==> config.mk <==
export PLATFORM = ihp-sg13g2
export DESIGN_NAME = seg7_scan
export DESIGN_NICKNAME = d
export VERILOG_FILES = /design/src/rtl/seg7_pkg.sv /design/src/rtl/seg7_glyph.sv /design/src/rtl/seg7_scan.sv
export SDC_FILE = /design/constraint.sdc
export NUM_CORES = 1
export LEC_CHECK = 0
export BUFFER_PORTS_ARGS = -buffer_cell sg13g2_buf_2
export CAP_MARGIN = 30
export CORE_MARGIN = 24
export CORE_UTILIZATION = 48
export DETAILED_ROUTE_END_ITERATION = 6
export PLACE_DENSITY = 0.68
export SETUP_SLACK_MARGIN = 0.15
export SLEW_MARGIN = 20
export SYNTH_ARGS = -nofsm -noshare
export SYNTH_HDL_FRONTEND = slang
export SYNTH_SLANG_ARGS = --single-unit
==> constraint.sdc <==
create_clock -name Clock -period 1.7 [get_ports Clock]
set_clock_uncertainty 0.1 [all_clocks]
set_input_delay 0.17 -clock Clock [delete_from_list [all_inputs] [get_ports Clock]]
set_output_delay 0.17 -clock Clock [all_outputs]
set_load 0.01 [all_outputs]
==> src/rtl/seg7_pkg.sv <==
// seg7_pkg: definitions shared by the seven-segment scanner and its glyph decoder.
//   GLYPH_*      4-bit codes for the named glyphs; GLYPH_BLANK lights nothing.
//   scan_state_t scan sequencer states: OFF (display idle), GUARD_S (all digits
//                dark at the start of a slot), SHOW (current digit lit).
package seg7_pkg;

  localparam logic [3:0] GLYPH_R     = 4'd0;
  localparam logic [3:0] GLYPH_P     = 4'd1;
  localparam logic [3:0] GLYPH_S     = 4'd2;
  localparam logic [3:0] GLYPH_BLANK = 4'd15;

  typedef enum logic [1:0] {
    OFF     = 2'd0,
    GUARD_S = 2'd1,
    SHOW    = 2'd2
  } scan_state_t;

endpackage

==> src/rtl/seg7_glyph.sv <==
// seg7_glyph: combinational decoder from a 4-bit glyph code to a 7-bit segment
// pattern (active-high, bit 6 first as written in the table below).
//   i_code    : glyph code
//   o_pattern : segment pattern; codes 6..15 give all segments off
module seg7_glyph
  import seg7_pkg::*;
(
  input  logic [3:0] i_code,
  output logic [6:0] o_pattern
);

  always_comb begin
    o_pattern = 7'b0000000;
    case (i_code)
      GLYPH_R: o_pattern = 7'b1101101;
      GLYPH_P: o_pattern = 7'b0110011;
      GLYPH_S: o_pattern = 7'b1110011;
      4'd3:    o_pattern = 7'b1001111;
      4'd4:    o_pattern = 7'b1000000;
      4'd5:    o_pattern = 7'b0111111;
      default: o_pattern = 7'b0000000;
    endcase
  end

endmodule

==> src/rtl/seg7_scan.sv <==
// seg7_scan: time-multiplexed seven-segment display driver.
// Each digit owns a slot of SCAN_DIV cycles: GUARD dark cycles to avoid ghosting,
// then the digit is lit. New codes are staged in a pending register and only
// committed at a frame boundary so a frame never shows a mix of old and new codes.
//   Clock, Resetn : clock and asynchronous active-low reset
//   enable        : 0 blanks the display and parks the scan at digit 0
//   codes         : 4-bit glyph code per digit, digit 0 in bits [3:0]
//   load_req      : stage codes into the pending register
//   load_ack      : one-cycle pulse when pending codes reach the display register
//   blink_en      : per-digit blink select
//   seg, an       : registered segment pattern and one-hot digit select,
//                   inverted when ACTIVE_LOW=1
module seg7_scan
  import seg7_pkg::*;
#(
  parameter int NUM_DIGITS = 4,
  parameter int SCAN_DIV   = 50000,
  parameter int GUARD      = 500,
  parameter int BLINK_DIV  = 12500000,
  parameter bit ACTIVE_LOW = 1'b1
) (
  input  logic                    Clock,
  input  logic                    Resetn,
  input  logic                    enable,
  input  logic [4*NUM_DIGITS-1:0] codes,
  input  logic                    load_req,
  output logic                    load_ack,
  input  logic [NUM_DIGITS-1:0]   blink_en,
  output logic [6:0]              seg,
  output logic [NUM_DIGITS-1:0]   an
);

  localparam int CNT_W = $clog2(SCAN_DIV);
  localparam int IDX_W = (NUM_DIGITS > 1) ? $clog2(NUM_DIGITS) : 1;
  localparam int BLK_W = $clog2(BLINK_DIV);

  localparam logic [CNT_W-1:0] CNT_LAST   = CNT_W'(SCAN_DIV - 1);
  localparam logic [CNT_W-1:0] GUARD_LAST = CNT_W'(GUARD - 1);
  localparam logic [IDX_W-1:0] IDX_LAST   = IDX_W'(NUM_DIGITS - 1);
  localparam logic [BLK_W-1:0] BLK_LAST   = BLK_W'(BLINK_DIV - 1);

  scan_state_t             r_state;
  scan_state_t             w_stateNext;
  logic [CNT_W-1:0]        r_cnt;
  logic [IDX_W-1:0]        r_idx;
  logic [BLK_W-1:0]        r_blinkCnt;
  logic                    r_blinkPhase;
  logic [4*NUM_DIGITS-1:0] r_disp;
  logic [4*NUM_DIGITS-1:0] r_pend;
  logic                    r_pendValid;
  logic                    r_ack;
  logic [6:0]              r_seg;
  logic [NUM_DIGITS-1:0]   r_an;

  logic                    w_slotEnd;
  logic                    w_frameStart;
  logic [4*NUM_DIGITS-1:0] w_pendNext;
  logic                    w_pendValidNext;
  logic                    w_commit;
  logic [3:0]              w_curCode;
  logic [6:0]              w_glyph;

  assign w_curCode = r_disp[{r_idx, 2'b00} +: 4];

  seg7_glyph u_glyph (
    .i_code    (w_curCode),
    .o_pattern (w_glyph)
  );

  // Next-state logic. A frame starts either on leaving OFF or when the last
  // digit's slot ends and the index wraps back to 0.
  always_comb begin
    w_stateNext  = r_state;
    w_slotEnd    = 1'b0;
    w_frameStart = 1'b0;
    if (!enable) begin
      w_stateNext = OFF;
    end else begin
      case (r_state)
        OFF: begin
          w_stateNext  = GUARD_S;
          w_frameStart = 1'b1;
        end
        GUARD_S: begin
          if (r_cnt == GUARD_LAST) w_stateNext = SHOW;
        end
        SHOW: begin
          if (r_cnt == CNT_LAST) begin
            w_stateNext  = GUARD_S;
            w_slotEnd    = 1'b1;
            w_frameStart = (r_idx == IDX_LAST);
          end
        end
        default: w_stateNext = OFF;
      endcase
    end
  end

  always_ff @(posedge Clock or negedge Resetn) begin
    if (!Resetn) r_state <= OFF;
    else         r_state <= w_stateNext;
  end

  // Slot counter runs across the whole slot (guard plus lit part); both it and
  // the digit index are held at 0 while the display is off.
  always_ff @(posedge Clock or negedge Resetn) begin
    if (!Resetn) begin
      r_cnt <= '0;
      r_idx <= '0;
    end else if (!enable || r_state == OFF) begin
      r_cnt <= '0;
      r_idx <= '0;
    end else if (w_slotEnd) begin
      r_cnt <= '0;
      r_idx <= (r_idx == IDX_LAST) ? '0 : r_idx + 1'b1;
    end else begin
      r_cnt <= r_cnt + 1'b1;
    end
  end

  // Blink phase free-runs from reset, independent of enable.
  always_ff @(posedge Clock or negedge Resetn) begin
    if (!Resetn) begin
      r_blinkCnt   <= '0;
      r_blinkPhase <= 1'b0;
    end else if (r_blinkCnt == BLK_LAST) begin
      r_blinkCnt   <= '0;
      r_blinkPhase <= ~r_blinkPhase;
    end else begin
      r_blinkCnt <= r_blinkCnt + 1'b1;
    end
  end

  // A request arriving on the commit cycle itself is merged in, so it is
  // committed at once instead of waiting a whole frame.
  assign w_pendNext      = load_req ? codes : r_pend;
  assign w_pendValidNext = load_req | r_pendValid;
  assign w_commit        = w_pendValidNext & (~enable | w_frameStart);

  always_ff @(posedge Clock or negedge Resetn) begin
    if (!Resetn) begin
      r_pend      <= {NUM_DIGITS{GLYPH_BLANK}};
      r_pendValid <= 1'b0;
      r_disp      <= {NUM_DIGITS{GLYPH_BLANK}};
      r_ack       <= 1'b0;
    end else begin
      r_pend      <= w_pendNext;
      r_pendValid <= w_pendValidNext & ~w_commit;
      r_ack       <= w_commit;
      if (w_commit) r_disp <= w_pendNext;
    end
  end

  // Output registers. enable is folded in so a falling enable darkens the
  // pins on the very next cycle rather than one cycle after OFF is reached.
  always_ff @(posedge Clock or negedge Resetn) begin
    if (!Resetn) begin
      r_seg <= '0;
      r_an  <= '0;
    end else begin
      r_seg <= '0;
      r_an  <= '0;
      if (enable && r_state == SHOW) begin
        r_an  <= NUM_DIGITS'(1) << r_idx;
        r_seg <= (r_blinkPhase && blink_en[r_idx]) ? 7'b0000000 : w_glyph;
      end
    end
  end

  assign load_ack = r_ack;
  assign seg      = ACTIVE_LOW ? ~r_seg : r_seg;
  assign an       = ACTIVE_LOW ? ~r_an : r_an;

endmodule

; ---- Word level (Yosys, flattened, before mapping)
; Cells that the tools add are included.
[totals]
ff_bits = 90
in_bits = 24
out_inout_bits = 12
elab_cells = 70
[classes]
addsub = 3
n_lt_le_gt_ge = 1
eq_ne = 13
shift = 2
mux = 23
n_bitwise = 9
n_reduce_logical = 8
[op_table]
columns = op, count
row1 = $mux W16, 3
row2 = $pmux W7 S6, 1
row3 = $add A24 B1 Y24 const B, 1
row4 = $eq A24 B24 Y1 const B, 1
row5 = $mux W24, 1
row6 = $add A16 B1 Y16 const B, 1
row7 = $eq A16 B16 Y1 const B, 1
row8 = $eq A16 B9 Y1 const B, 1
row9 = $shiftx A16 B5 Y4, 1
row10 = $mux W7, 2
row11 = $mux W2, 6
row12 = $eq A4 B2 Y1 const B, 2
row13 = $eq A4 B3 Y1 const B, 2
row14 = $not A7 Y7, 1
row15 = $mux W1, 6
row16 = $ne A3 B3 Y1 const B, 2
row17 = $pmux W2 S3, 1
row18 = $eq A2 B2 Y1 const B, 2
row19 = $eq A4 B1 Y1 const B, 1
row20 = $logic_not A4 Y1, 1
row21 = $mux W4, 1
row22 = $not A4 Y4, 1
row23 = $shl A1 B2 Y4 const A, 1
row24 = $lt A2 B3 Y1 const B, 1
row25 = 13 further kinds, 18

; ---- Longest topological paths before layout
; Gate-level depths: netlist of run 1.
[depth]
ltp_word = 8
ltp_mapped = 7

; ---- By module
; A second synthesis of run 1 with hierarchy kept.
[hier_totals]
hier_cells = 367
hier_area_um2 = 7535.2
[by_module_without_submodules]
columns = module, n_inst, cells_per_inst, area_each_um2, seq_area_each_um2
row1 = seg7_scan, 1, 351, 7391.8, 4409.0
row2 = seg7_glyph, 1, 16, 143.3, 0.0

; ---- Worst setup path after synthesis of run 1
; No wires, ideal clock.
[synth_path]
path_type = reg-to-reg
from = register r_cnt[0]
to = register r_disp[12]
setup_ns = 0.118
arrival_ns = 1.087
t_required_ns = 1.482
slack_ns = 0.396
path_stages_with_launch = 8
n_path_buf = 2
synth_period_minus_slack_ns = 1.304
cell_sequence = dfrbpq_1 and4_1 nand4_1 nor4_2 o21ai_1 buf_4 buf_8 mux2_1
[synth_via]
elab_chain_cells = 6
[synth_rtl]
columns = item, line_no
row1 = from (decl), seg7_scan.sv:44  ; logic [CNT_W-1:0] r_cnt;
row2 = from (signal assigned), seg7_scan.sv:117  ; r_cnt <= r_cnt + 1'b1;
row3 = $eq A16 B16 Y1, seg7_scan.sv:88  ; if (r_cnt == CNT_LAST) begin
row4 = $mux W1, seg7_scan.sv:88
row5 = $pmux W1 S2, seg7_scan.sv:79  ; case (r_state)
row6 = $mux W1, seg7_scan.sv:76  ; if (!enable) begin
row7 = $or A1 B1 Y1, seg7_scan.sv:138  ; assign w_commit = w_pendValidNext & (~enable | w_frameStart);
row8 = $and A1 B1 Y1, seg7_scan.sv:138
row9 = to (signal assigned), seg7_scan.sv:144  ; r_disp <= {NUM_DIGITS{GLYPH_BLANK}};
row10 = to (signal assigned), seg7_scan.sv:150  ; if (w_commit) r_disp <= w_pendNext;
row11 = to (decl), seg7_scan.sv:48  ; logic [4*NUM_DIGITS-1:0] r_disp;
; No other way between the ends.
; A chain may end at the register's enable or synchronous reset.

; ---- Worst setup path after layout of run 1
[layout_path]
from = register r_blinkCnt[10]
to = register r_blinkCnt[21]
[layout_via]
elab_chain_cells = 2
elab_cells_between_ends = 3
[layout_rtl]
columns = item, line_no
row1 = from (decl), seg7_scan.sv:46  ; logic [BLK_W-1:0] r_blinkCnt;
row2 = from (signal assigned), seg7_scan.sv:130  ; r_blinkCnt <= r_blinkCnt + 1'b1;
row3 = $add A24 B1 Y24 / $eq A24 B24 Y1 (equally long branches), "seg7_scan.sv:130, seg7_scan.sv:126"
row4 = $mux W24 (*), seg7_scan.sv:126  ; end else if (r_blinkCnt == BLK_LAST) begin
; Mark *: on every way between the ends. The rest lies on a longest branch, timed or not.

==> results of run 1 <==
-- synthesized netlist by cell type --
library cell	number
dfrbpq_1	89
nor2_1	44
inv_1	34
mux2_1	33
xor2_1	24
nand2_1	19
nand4_1	19
xnor2_1	15
nand3_1	14
and2_1	8
buf_1	8
a21oi_1	6
mux4_1	5
nor3_1	5
o21ai_1	5
nand2b_1	4
nor2b_1	4
nor4_1	4
and4_1	3
or2_1	3
a22oi_1	2
buf_2	2
nand3b_1	2
and3_1	1
buf_4	1
buf_8	1
nor3_2	1
nor4_2	1
or4_1	1
-- per-stage QoR --
step                std cells  hold WS, ps  total power, W
global placement          409          171         0.00324
finish                    452          177         0.00450
floorplan                 358          156         0.00316
detailed placement        409          172         0.00325
global route              452          204         0.00463
CTS                       451         1.98         0.00453
-- layout make-up --
class                      count  area [µm²]
inverter                      34         185
timing repair buffer          82         847
clock buffer                  17         392
fill                         772        6420
sequential                    89        4360
clock inverter                 7        38.1
multi-input combinational    223        2670
-- cell families (layout without fill, tap and decap cells) --
| logic type | count (synthesis) | count (layout) | synth area share, % |
|---|---|---|---|
| AND/OR/NAND/NOR | 133 | 133 | 16.2 |
| AO/OA/AOI/OAI | 13 | 13 | 1.66 |
| XOR/XNOR | 39 | 39 | 7.73 |
| multiplexers | 38 | 38 | 10.8 |
| buffers and inverters | 46 | 140 | 4.09 |
| flip-flops | 89 | 89 | 59.5 |
-- power by group --
part	internal, W	switching, W
Sequential	0.00295	0.0000408
Combinational	0.000150	0.000110
Clock	0.000722	0.000526
-- worst max-delay path, stage by stage (launching register included) --
cell	delay (ps)
dfrbpq_1	240
nand4_1	280
nor4_1	340
nand4_1	200
xor2_1	130
nor2_1	60
-- worst max path at each step --
stage          slack, ps        endpoint
2_1_floorplan        400      r_disp[12]
3_5_place_dp         220      r_disp[14]
5_1_grt              140      r_disp[14]
4_1_cts              200      r_disp[14]
3_3_place_gp         260       r_disp[5]
6_report             240  r_blinkCnt[21]
-- repair_timing --
item	CTS	global route
hold endpoints to repair	20	1
hold buffers	18	1
endpoints found under the setup margin	0	16
gates resized for setup	0	3
-- state kept, by name, summed over array words and instances (netlist names) --
name,flops
r_blinkPhase,1
r_an,4
r_idx,2
r_cnt,16
load_ack,1
r_blinkCnt,24
r_state,2
r_disp,16
r_seg,6
r_pendValid,1
r_pend,16
-- layer usage --
| layer | part of all wire (%) | vias up | track usage (%) | wire (µm) |
|---|---|---|---|---|
| Metal1 | - | 1458 | - | - |
| Metal2 | 54 | 1173 | 13.1 | 5950 |
| Metal3 | 45 | 16 | 8.56 | 4960 |
| Metal4 | 0.92 | 0 | 0 | 101 |
| Metal5 | 0 | - | 0 | 0 |
==> reports/results.tsv, run 1 <==
stage	metric	value	unit
run_status	status	complete, but fails checks	
run_status	violations	max-fanout violations	
timing	setup_ws	240	ps
timing	tightest_slew	374	ps
cells_and_area	final_common_cell	dfrbpq_1	
worst_setup_path	crit_type	flip-flop to flip-flop	
global_route	grt_pass1_wl	17500	µm
cells_and_area	design_area	0.00850	mm²
timing	setup_tns	0	ps
floorplan	initial_utilization	49.1	%
power	power_leakage	454	nW
floorplan	rows	32	
timing	drv_slew	0	
cells_and_area	layout.nets	471	
clock_network	cts_tree	done	
worst_setup_path	timing.rr.start	r_blinkCnt[10]	
detailed_routing	vias_per_cell	5.86	
floorplan	fp.dieW	172	µm
timing	final-hold-violation-count	0	
clock_network	cts-root-buf	buf_4	
logic_synthesis	synth_nets	382	
logic_synthesis	synth.top_cell.area_share	59.5	%
timing	timing.final.crit_share	85.9	%
cells_and_area	final_cell_mix	dfrbpq_1 (89), nor2_1 (44), inv_1 (41)	
logic_synthesis	synth_area_leaders	dfrbpq_1 (60%), mux2_1 (8.2%), xor2_1 (4.8%)	
clock_network	postCtsSetupBuffers	0	
logic_synthesis	synth_area_per_cell	20.5	µm²
detailed_routing	dr.pass1.iters	4	
floorplan	io_pins	36	
worst_setup_path	crit_fanout	5	
detailed_routing	drt_iter0_markers	85	
worst_setup_path	r2r_cells	5	
logic_synthesis	yosysTopAreaCell	dfrbpq_1	
placement	hpwl	8150	µm
timing	rsz0062_at_grt	yes	
floorplan	coreArea	0.0149	mm²
timing	timing.slew.headroom	85.1	%
worst_setup_path	regToRegSetupSlack	240	ps
clock_network	clockBufferDepth	2	
placement	gp_congestion	0.467	
global_route	grt.total_usage	5.29	%
placement	placement.cell_area	0.00774	mm²
global_route	gr-total-overflow	0	
min_path	hold_path_depth	1	
worst_setup_path	cp-startpoint	r_blinkCnt[10]	
worst_setup_path	timing.rr.end	r_blinkCnt[21]	
logic_synthesis	ys_types	29	
clock_network	clk_pin_slew	40	ps
logic_synthesis	yosys_warnings	1	
clock_network	cts_sinks	89	
cells_and_area	post-route-util	56.9	%
clock_network	htreeDepth	4	
detailed_routing	wl_per_cell	24.4	µm
worst_setup_path	worstPathRequired	1820	ps
floorplan	die_h	172	µm
worst_setup_path	startpoint_type	flip-flop	
min_path	hold_end	r_blinkPhase	
timing	drv_fanout	1	
worst_setup_path	worstSetupEndpointType	flip-flop	
detailed_routing	wl	11000	µm
logic_synthesis	ys_ff_latch	89	
power	p_per_area	530	mW/mm²
worst_setup_path	crit_arrival	1580	ps
global_route	grt_max_degree	17	
timing	fin_crit	1460	ps
detailed_routing	antenna_left	0	
cells_and_area	drive_above_1_share	13.5	%
detailed_routing	drc	0	
min_path	worstHoldStart	r_blinkPhase	
min_path	hold_path.class	flip-flop to flip-flop	
job	cap_violations	0	
logic_synthesis	synthCells	358	
placement	dp_slack	219	ps
floorplan	tap_cells	0	
timing	max_freq	685	MHz
floorplan	dieArea	0.0294	mm²
cells_and_area	antenna-diode-count	0	
cells_and_area	syn2layout_area_growth	16.0	%
timing	finalSetupViolCount	0	
clock_network	clk_latency	340	ps
power	ir_worst_vdd	4.80	mV
logic_synthesis	synthesis.area	0.00732	mm²
logic_synthesis	ys_seq_area_share	59.5	%
global_route	antenna_found_initial	0	
global_route	grt_pass1_vias	2805	
clock_network	cts_buffers	17	
detailed_routing	vias	2647	
placement	io_buffers	35	
No activity file was read; power rests on OpenSTA's default activity.
==> run 2, diff against run 1 <==
--- a/config.mk
+++ b/config.mk
@@ -5,6 +5,7 @@
 export SDC_FILE = /design/constraint.sdc
 export NUM_CORES = 1
 export LEC_CHECK = 0
+export ABC_AREA = 1
 export BUFFER_PORTS_ARGS = -buffer_cell sg13g2_buf_2
 export CAP_MARGIN = 30
 export CORE_MARGIN = 24
==> run 2 against run 1 <==
Against the previous run: combinational power increased to 3.5 times the previous value; non-clock buffer count is 45 higher; largest cell class unchanged; hold slack got worse by 160 ps; area after synthesis decreased by 2.3%; sequential cell count did not move; the flow still finishes with violations (max-fanout violations); clock-buffer cell count is 8 higher; power rose by 21%; fmax is 9.2% lower; highest routed layer unchanged; sequential power grew 7.4%; final cell count rose by 28%; via count rose by 20%; synthesized cell count increased by 21%.
==> reports/results.tsv, run 2 <==
stage	metric	value	unit	change
global_route	grt.total_usage	5.66	%	was 5.29%
detailed_routing	drc	0		unchanged
cells_and_area	syn2layout_area_growth	27.2	%	was 16.0%
global_route	grt.busiest_layer	Metal2		unchanged
detailed_routing	drt_iter0_markers	145		was 85
min_path	hold_path.class	input pin to flip-flop		was flip-flop to flip-flop
global_route	grt_pass1_wl	19100	µm	was 17500 µm
global_route	grtUsagemetal2	14.0	%	was 13.1%
logic_synthesis	synth_nets	458		was 382
cells_and_area	multi_input_area	0.00251	mm²	was 0.00267 mm²
logic_synthesis	synth.top_cell.area_share	60.9	%	was 59.5%
detailed_routing	wl_metal3	5170	µm	was 4960 µm
detailed_routing	wl_per_cell	21.1	µm	was 24.4 µm
clock_network	cts-root-buf	buf_4		unchanged
floorplan	io_pins	36		unchanged
clock_network	cts_buffers	17		unchanged
global_route	grt_max_degree	17		unchanged
timing	timing.slew.headroom	88.8	%	was 85.1%
timing	final-hold-violation-count	0		unchanged
cells_and_area	antenna-diode-count	0		unchanged
timing	max_freq	621	MHz	was 685 MHz
timing	timing.final.crit_share	94.7	%	was 85.9%
cells_and_area	design_area	0.00910	mm²	was 0.00850 mm²
clock_network	clk_pin_slew	30	ps	was 40 ps
logic_synthesis	yosys_warnings	1		unchanged
timing	drv_slew	0		unchanged
floorplan	coreArea	0.0143	mm²	was 0.0149 mm²
cells_and_area	regMostFlops	r_blinkCnt		unchanged
detailed_routing	antenna_left	0		unchanged
timing	setup_ws	90.8	ps	was 240 ps
worst_setup_path	worstPathRequired	1810	ps	was 1820 ps
worst_setup_path	startpoint_type	flip-flop		unchanged
placement	gp_congestion	0.518		was 0.467
cells_and_area	final_common_cell	dfrbpq_1		unchanged
floorplan	initial_utilization	50.1	%	was 49.1%
power	power_leakage	384	nW	was 454 nW
worst_setup_path	worstSetupEndpointType	flip-flop		unchanged
worst_setup_path	crit_type	flip-flop to flip-flop		unchanged
detailed_routing	metal4_length	262	µm	was 101 µm
logic_synthesis	synthCells	434		was 358
logic_synthesis	synth_commonest_cells	dfrbpq_1 (89), inv_1 (69), nor2_1 (60)		was dfrbpq_1 (89), nor2_1 (44), inv_1 (34)
placement	placement.cell_area	0.00771	mm²	was 0.00774 mm²
floorplan	rows	31		was 32
power	p_per_area	598	mW/mm²	was 530 mW/mm²
logic_synthesis	synth_area_per_cell	16.5	µm²	was 20.5 µm²
clock_network	clk_latency	330	ps	was 340 ps
cells_and_area	final_cell_mix	dfrbpq_1 (79), inv_1 (69), buf_1 (69)		was dfrbpq_1 (89), nor2_1 (44), inv_1 (41)
clock_network	cts_tree	done		unchanged
timing	drv_fanout	1		unchanged
detailed_routing	wl	12200	µm	was 11000 µm
clock_network	cts_sinks	89		unchanged
job	cap_violations	0		unchanged
global_route	grt_use_metal4	0	%	unchanged
clock_network	htreeDepth	4		unchanged
detailed_routing	routedLengthmetal2	6800	µm	was 5950 µm
timing	tightest_slew	281	ps	was 374 ps
floorplan	dieArea	0.0289	mm²	was 0.0294 mm²
logic_synthesis	ys_ff_latch	89		unchanged
timing	rsz0062_at_grt	yes		unchanged
floorplan	fp.dieW	170	µm	was 172 µm
run_status	status	complete, but fails checks		unchanged
floorplan	die_h	170	µm	was 172 µm
global_route	gr-usage-metal3	9.14	%	was 8.56%
cells_and_area	seqCellArea	0.00438	mm²	was 0.00436 mm²
floorplan	tap_cells	0		unchanged
timing	fin_crit	1610	ps	was 1460 ps
placement	hpwl	8490	µm	was 8150 µm
power	power	0.00545	W	was 0.00450 W
placement	dp_slack	6.52	ps	was 219 ps
global_route	gr-total-overflow	0		unchanged
worst_setup_path	crit_fanout	4		was 5
run_status	violations	max-fanout violations		unchanged
timing	finalSetupViolCount	0		unchanged
global_route	antenna_found_initial	0		unchanged
timing	setup_tns	0	ps	unchanged
placement	io_buffers	35		unchanged
worst_setup_path	crit_arrival	1720	ps	was 1580 ps
detailed_routing	vias	3170		was 2647
power	ir_worst_vdd	16.4	mV	was 4.80 mV
logic_synthesis	ys_seq_area_share	60.9	%	was 59.5%
cells_and_area	num-fill-cells	708		was 772
logic_synthesis	synth_area_leaders	dfrbpq_1 (61%), nor2_1 (6.1%), inv_1 (5.2%)		was dfrbpq_1 (60%), mux2_1 (8.2%), xor2_1 (4.8%)
logic_synthesis	synth_flop_cell	dfrbpq_1		unchanged
cells_and_area	layout.nets	591		was 471
cells_and_area	largest_reg_flops	24		unchanged
detailed_routing	vias_per_cell	5.47		was 5.86
cells_and_area	drive_above_1_share	25.0	%	was 13.5%
logic_synthesis	yosysTopAreaCell	dfrbpq_1		unchanged
logic_synthesis	synthesis.area	0.00716	mm²	was 0.00732 mm²
global_route	grt_pass1_vias	3220		was 2805
clock_network	clockBufferDepth	2		unchanged
logic_synthesis	yosysMostFrequentCell	dfrbpq_1		unchanged
detailed_routing	dr.pass1.iters	4		unchanged
logic_synthesis	ys_types	27		was 29
-- run 2: changes by cell type in the layout (fill, tap and decap cells not counted), sizes merged, moves of 10 or more --
cell,before,now
a21oi,6,22
nor2,44,60
xor2,24,1
buf,80,135
inv,41,80
mux2,33,0
o21ai,5,27
nand2,19,53
nand4,19,7
nor2b,4,14
nor3,6,35
-- run 2: area by class of cell --
class,count,share of cell area (%)
multi-input cells,259,27.6
clock buffers,25,4.94
clock inverters,7,0.419
flip-flops and latches,89,48.1
repair buffers,127,14.3
inverters,73,4.62
-- run 2: routing by layer --
metal	up-vias	share of wire, %
Metal5	-	0
Metal2	1381	56
Metal3	54	42
Metal4	0	2.1
Metal1	1735	-
-- run 2: kinds of logic (layout without fill, tap and decap cells) --
kind of cell           after synthesis  in the layout  share of synthesized area [%]
AND/OR/NAND/NOR                    193            193                           22.8
flip-flops                          89             89                           60.9
buffers and inverters               86            232                           6.97
AO/OA/AOI/OAI                       57             57                           7.53
XOR/XNOR                             9              9                           1.83
-- run 2: critical path, cell delays in order (launching register included) --
cell	delay [ps]
dfrbpq_2	190
nand2_2	60
nor3_2	80
nand4_1	150
nor3_2	110
nand4_1	150
nor3_2	110
nand3_1	130
nor3_2	190
buf_1	120
xnor2_1	90
-- run 2: path summary, 6_finish.rpt --
path	startpoint	end	slack (ps)	cells after the start
setup reg to reg	r_blinkCnt[1]	r_blinkCnt[22]	90	10
max in group asynchronous	Resetn	r_blinkCnt[1]	1020	3
hold / removal	load_req	r_pend[10]	20	3
min in group asynchronous	Resetn	r_disp[1]	130	2
setup / recovery	r_blinkCnt[1]	r_blinkCnt[22]	90	10
hold reg to reg	r_cnt[0]	r_cnt[0]	160	1
-- run 2: power by group --
part | internal [W] | switching, W
Sequential | 0.00315 | 0.0000567
Clock | 0.000774 | 0.000545
Combinational | 0.000397 | 0.000525
Total | 0.00432 | 0.00113
-- run 2: repair_timing --
item                                    in CTS  in global routing
hold endpoints to repair                    33                  0
setup buffers                               12                 24
endpoints found under the setup margin      20                 34
hold buffers                                17                  0
gates resized for setup                      9                 65
gates cloned                                 0                  0
pin swaps                                    2                 16
-- run 2: per-stage QoR --
stage	instances	util [%]	hold WS [ps]
3_5_place_dp	495	54.0	159
5_1_grt	580	63.7	40.9
3_3_place_gp	495	54.0	152
6_report	580	63.7	18.8
2_1_floorplan	434	-	144
4_1_cts	556	60.1	7.97
==> run 3, diff against run 2 <==
--- a/config.mk
+++ b/config.mk
@@ -8,8 +8,10 @@
 export ABC_AREA = 1
 export BUFFER_PORTS_ARGS = -buffer_cell sg13g2_buf_2
 export CAP_MARGIN = 30
+export CORE_ASPECT_RATIO = 0.7
 export CORE_MARGIN = 24
 export CORE_UTILIZATION = 48
+export CTS_BUF_LIST = sg13g2_buf_4 sg13g2_buf_8
 export DETAILED_ROUTE_END_ITERATION = 6
 export PLACE_DENSITY = 0.68
 export SETUP_SLACK_MARGIN = 0.15
==> constraint.sdc (replaced) <==
create_clock -name Clock -period 1.5 [get_ports Clock]
set_clock_uncertainty 0.1 [all_clocks]
set_input_delay 0.15 -clock Clock [delete_from_list [all_inputs] [get_ports Clock]]
set_output_delay 0.15 -clock Clock [all_outputs]
set_load 0.01 [all_outputs]
==> run 3 against run 2 <==
Against the previous run: the run ends with max-fanout violations, negative setup slack unresolved; sequential share of layout area fell by 4.2 points; via count is 15% higher; setup slack got worse by 290 ps; routed wire length up 17%; power rose by 21%; clock-buffer cell count fell by 8; sequential power is 14% higher; largest cell class unchanged; highest routed layer is now Metal5.
==> reports/results.tsv, run 3 (same netlist as run 2, synthesis figures left out) <==
stage	metric	value	unit	change
run_status	status	complete, but fails checks		unchanged
run_status	violations	max-fanout violations, negative setup slack		was max-fanout violations
detailed_routing	antenna_left	0		unchanged
worst_setup_path	worstPathRequired	1510	ps	was 1810 ps
floorplan	coreArea	0.0143	mm²	about the same
placement	gp_congestion	0.488		was 0.518
timing	final-hold-violation-count	0		unchanged
detailed_routing	dr.pass1.iters	4		unchanged
floorplan	fp.dieW	194	µm	was 170 µm
clock_network	cts_sinks	89		unchanged
floorplan	die_h	150	µm	was 170 µm
cells_and_area	syn2layout_area_growth	39.3	%	was 27.2%
worst_setup_path	worstSetupEndpointType	flip-flop		unchanged
timing	whs	27.3	ps	was 18.8 ps
cells_and_area	final_cell_mix	buf_1 (127), dfrbpq_1 (81), inv_1 (69)		was dfrbpq_1 (79), inv_1 (69), buf_1 (69)
clock_network	cts_tree	done		unchanged
worst_setup_path	cpPeakStageDelay	190	ps	about the same
detailed_routing	drc	0		unchanged
timing	finalSetupViolCount	29		was 0
cells_and_area	num-fill-cells	642		was 708
clock_network	cts-root-buf	buf_8		was buf_4
worst_setup_path	crit_fanout	2		was 4
detailed_routing	wl_per_cell	21.4	µm	was 21.1 µm
min_path	hold_path.class	input pin to asynchronous set/reset pin		was input pin to flip-flop
floorplan	initial_utilization	49.9	%	was 50.1%
worst_setup_path	crit_arrival	1720	ps	about the same
global_route	antenna_found_initial	0		unchanged
detailed_routing	wl	14300	µm	was 12200 µm
cells_and_area	post-route-util	69.5	%	was 63.7%
floorplan	rows	26		was 31
worst_setup_path	cpMostUsedCell	buf_1		was nor3_2
cells_and_area	regMostFlops	r_blinkCnt		unchanged
timing	drv_fanout	1		unchanged
timing	drv_slew	0		unchanged
worst_setup_path	critPathBufInv	12		was 1
timing	setup_ws	-204	ps	was 90.8 ps
clock_network	clk_pin_slew	30	ps	about the same
worst_setup_path	cpLargestDelayFamily	buffers and inverters		was simple AND/OR/NAND/NOR gates
detailed_routing	vias_per_cell	5.46		was 5.47
cells_and_area	drive_above_1_share	30.3	%	was 25.0%
worst_setup_path	cp_num_cells	17		was 10
timing	max_freq	587	MHz	was 621 MHz
global_route	grt_pass1_wl	21700	µm	was 19100 µm
timing	rsz0062_at_grt	yes		unchanged
clock_network	cts_buffers	17		unchanged
worst_setup_path	r2r_cells	17		was 10
power	power	0.00659	W	was 0.00545 W
worst_setup_path	crit_type	flip-flop to flip-flop		unchanged
global_route	grt_max_degree	17		unchanged
cells_and_area	antenna-diode-count	0		unchanged
global_route	grt.total_usage	6.47	%	was 5.66%
detailed_routing	drt_iter0_markers	234		was 145
placement	io_buffers	35		unchanged
cells_and_area	largest_reg_flops	24		unchanged
timing	fin_crit	1700	ps	was 1610 ps
placement	dp.cells	528		was 495
worst_setup_path	startpoint_type	flip-flop		unchanged
floorplan	dieArea	0.0291	mm²	was 0.0289 mm²
timing	timing.slew.headroom	90.6	%	was 88.8%
power	p_per_area	662	mW/mm²	was 598 mW/mm²
global_route	grt_pass1_vias	3575		was 3220
power	ir_worst_vdd	8.97	mV	was 16.4 mV
timing	timing.final.crit_share	114	%	was 94.7%
job	cap_violations	0		unchanged
cells_and_area	design_area	0.00997	mm²	was 0.00910 mm²
clock_network	htreeDepth	4		unchanged
cells_and_area	final_common_cell	buf_1		was dfrbpq_1
clock_network	clockBufferDepth	2		unchanged
global_route	gr-total-overflow	0		unchanged
floorplan	io_pins	36		unchanged
placement	hpwl	9110	µm	was 8490 µm
power	power_leakage	347	nW	was 384 nW
worst_setup_path	crit_slowest_cell	dfrbpq_2		unchanged
detailed_routing	vias	3661		was 3170
clock_network	clk_latency	230	ps	was 330 ps
cells_and_area	instances_no_fill	670		was 580
timing	tightest_slew	236	ps	was 281 ps
worst_setup_path	cp_cell_sequence	nand2_2 > nor3_2 > nand4_1 > buf_1 > buf_1 > buf_1 > buf_1 > buf_1 > buf_1 > buf_1 > buf_1 > buf_1 > buf_1 > buf_1 > buf_2 > o21ai_1 > nor2b_1		was nand2_2 > nor3_2 > nand4_1 > nor3_2 > nand4_1 > nor3_2 > nand3_1 > nor3_2 > buf_1 > xnor2_1
placement	placement.cell_area	0.00799	mm²	was 0.00771 mm²
floorplan	tap_cells	0		unchanged
cells_and_area	layout.nets	681		was 591
-- run 3: cell types whose count changed in the layout (fill, tap and decap cells not counted), moves of 6 or more --
cell,before,now
buf_1,69,127
nor2_2,10,16
nor3_1,23,13
nor3_2,12,22
buf_2,41,65
nor2_1,50,44
inv_2,10,18
-- run 3: where the power goes --
part | internal [W] | total, W | switching (W)
Combinational | 0.000719 | 0.00146 | 0.000746
Clock | 0.000855 | 0.00148 | 0.000626
Sequential | 0.00357 | 0.00365 | 0.0000729
Total | 0.00515 | 0.00659 | 0.00144
-- run 3: final cells by class --
type | instances | area (µm²) | share of cell area (%)
Clock buffer | 17 | 401 | 4.02
Clock inverter | 15 | 81.6 | 0.819
Inverter | 73 | 435 | 4.37
Multi-Input combinational cell | 259 | 2650 | 26.6
Sequential cell | 89 | 4370 | 43.9
Timing Repair Buffer | 217 | 2030 | 20.3
-- run 3: worst paths after layout --
| path | from | to | slack, ps |
|---|---|---|---|
| worst max-delay path | r_blinkCnt[1] | r_blinkCnt[8] | -200 |
| worst min-delay path | Resetn | r_seg[5] | 30 |
| worst max register to register | r_blinkCnt[1] | r_blinkCnt[8] | -200 |
| worst min register to register | r_blinkCnt[7] | r_blinkCnt[7] | 190 |
| max in group asynchronous | Resetn | r_disp[4] | 810 |
| min in group Clock | load_req | r_pend[3] | 50 |
-- run 3: routing by layer --
layer | wire length, µm | track usage [%] | up-vias
Metal5 | 3 | 0 | -
Metal4 | 682 | 0 | 2
Metal3 | 6330 | 10.6 | 119
Metal2 | 7300 | 15.9 | 1628
Metal1 | - | - | 1912
-- run 3: through the flow --
stage,setup TNS (ps),setup WS [ps]
after floorplan,-1050,-248
after global placement,-113,-52.1
after detailed placement,-2020,-260
after CTS,-379,-91.5
after global routing,-6840,-307
final,-1710,-204
-- run 3: repair_timing --
item                                   in CTS  in global routing
setup buffers                              50                 45
pin swaps                                  24                 26
endpoints found under the hold margin      15                  1
gates resized for setup                    62                 63
setup endpoints to repair                  35                 53
hold buffers                               15                  1
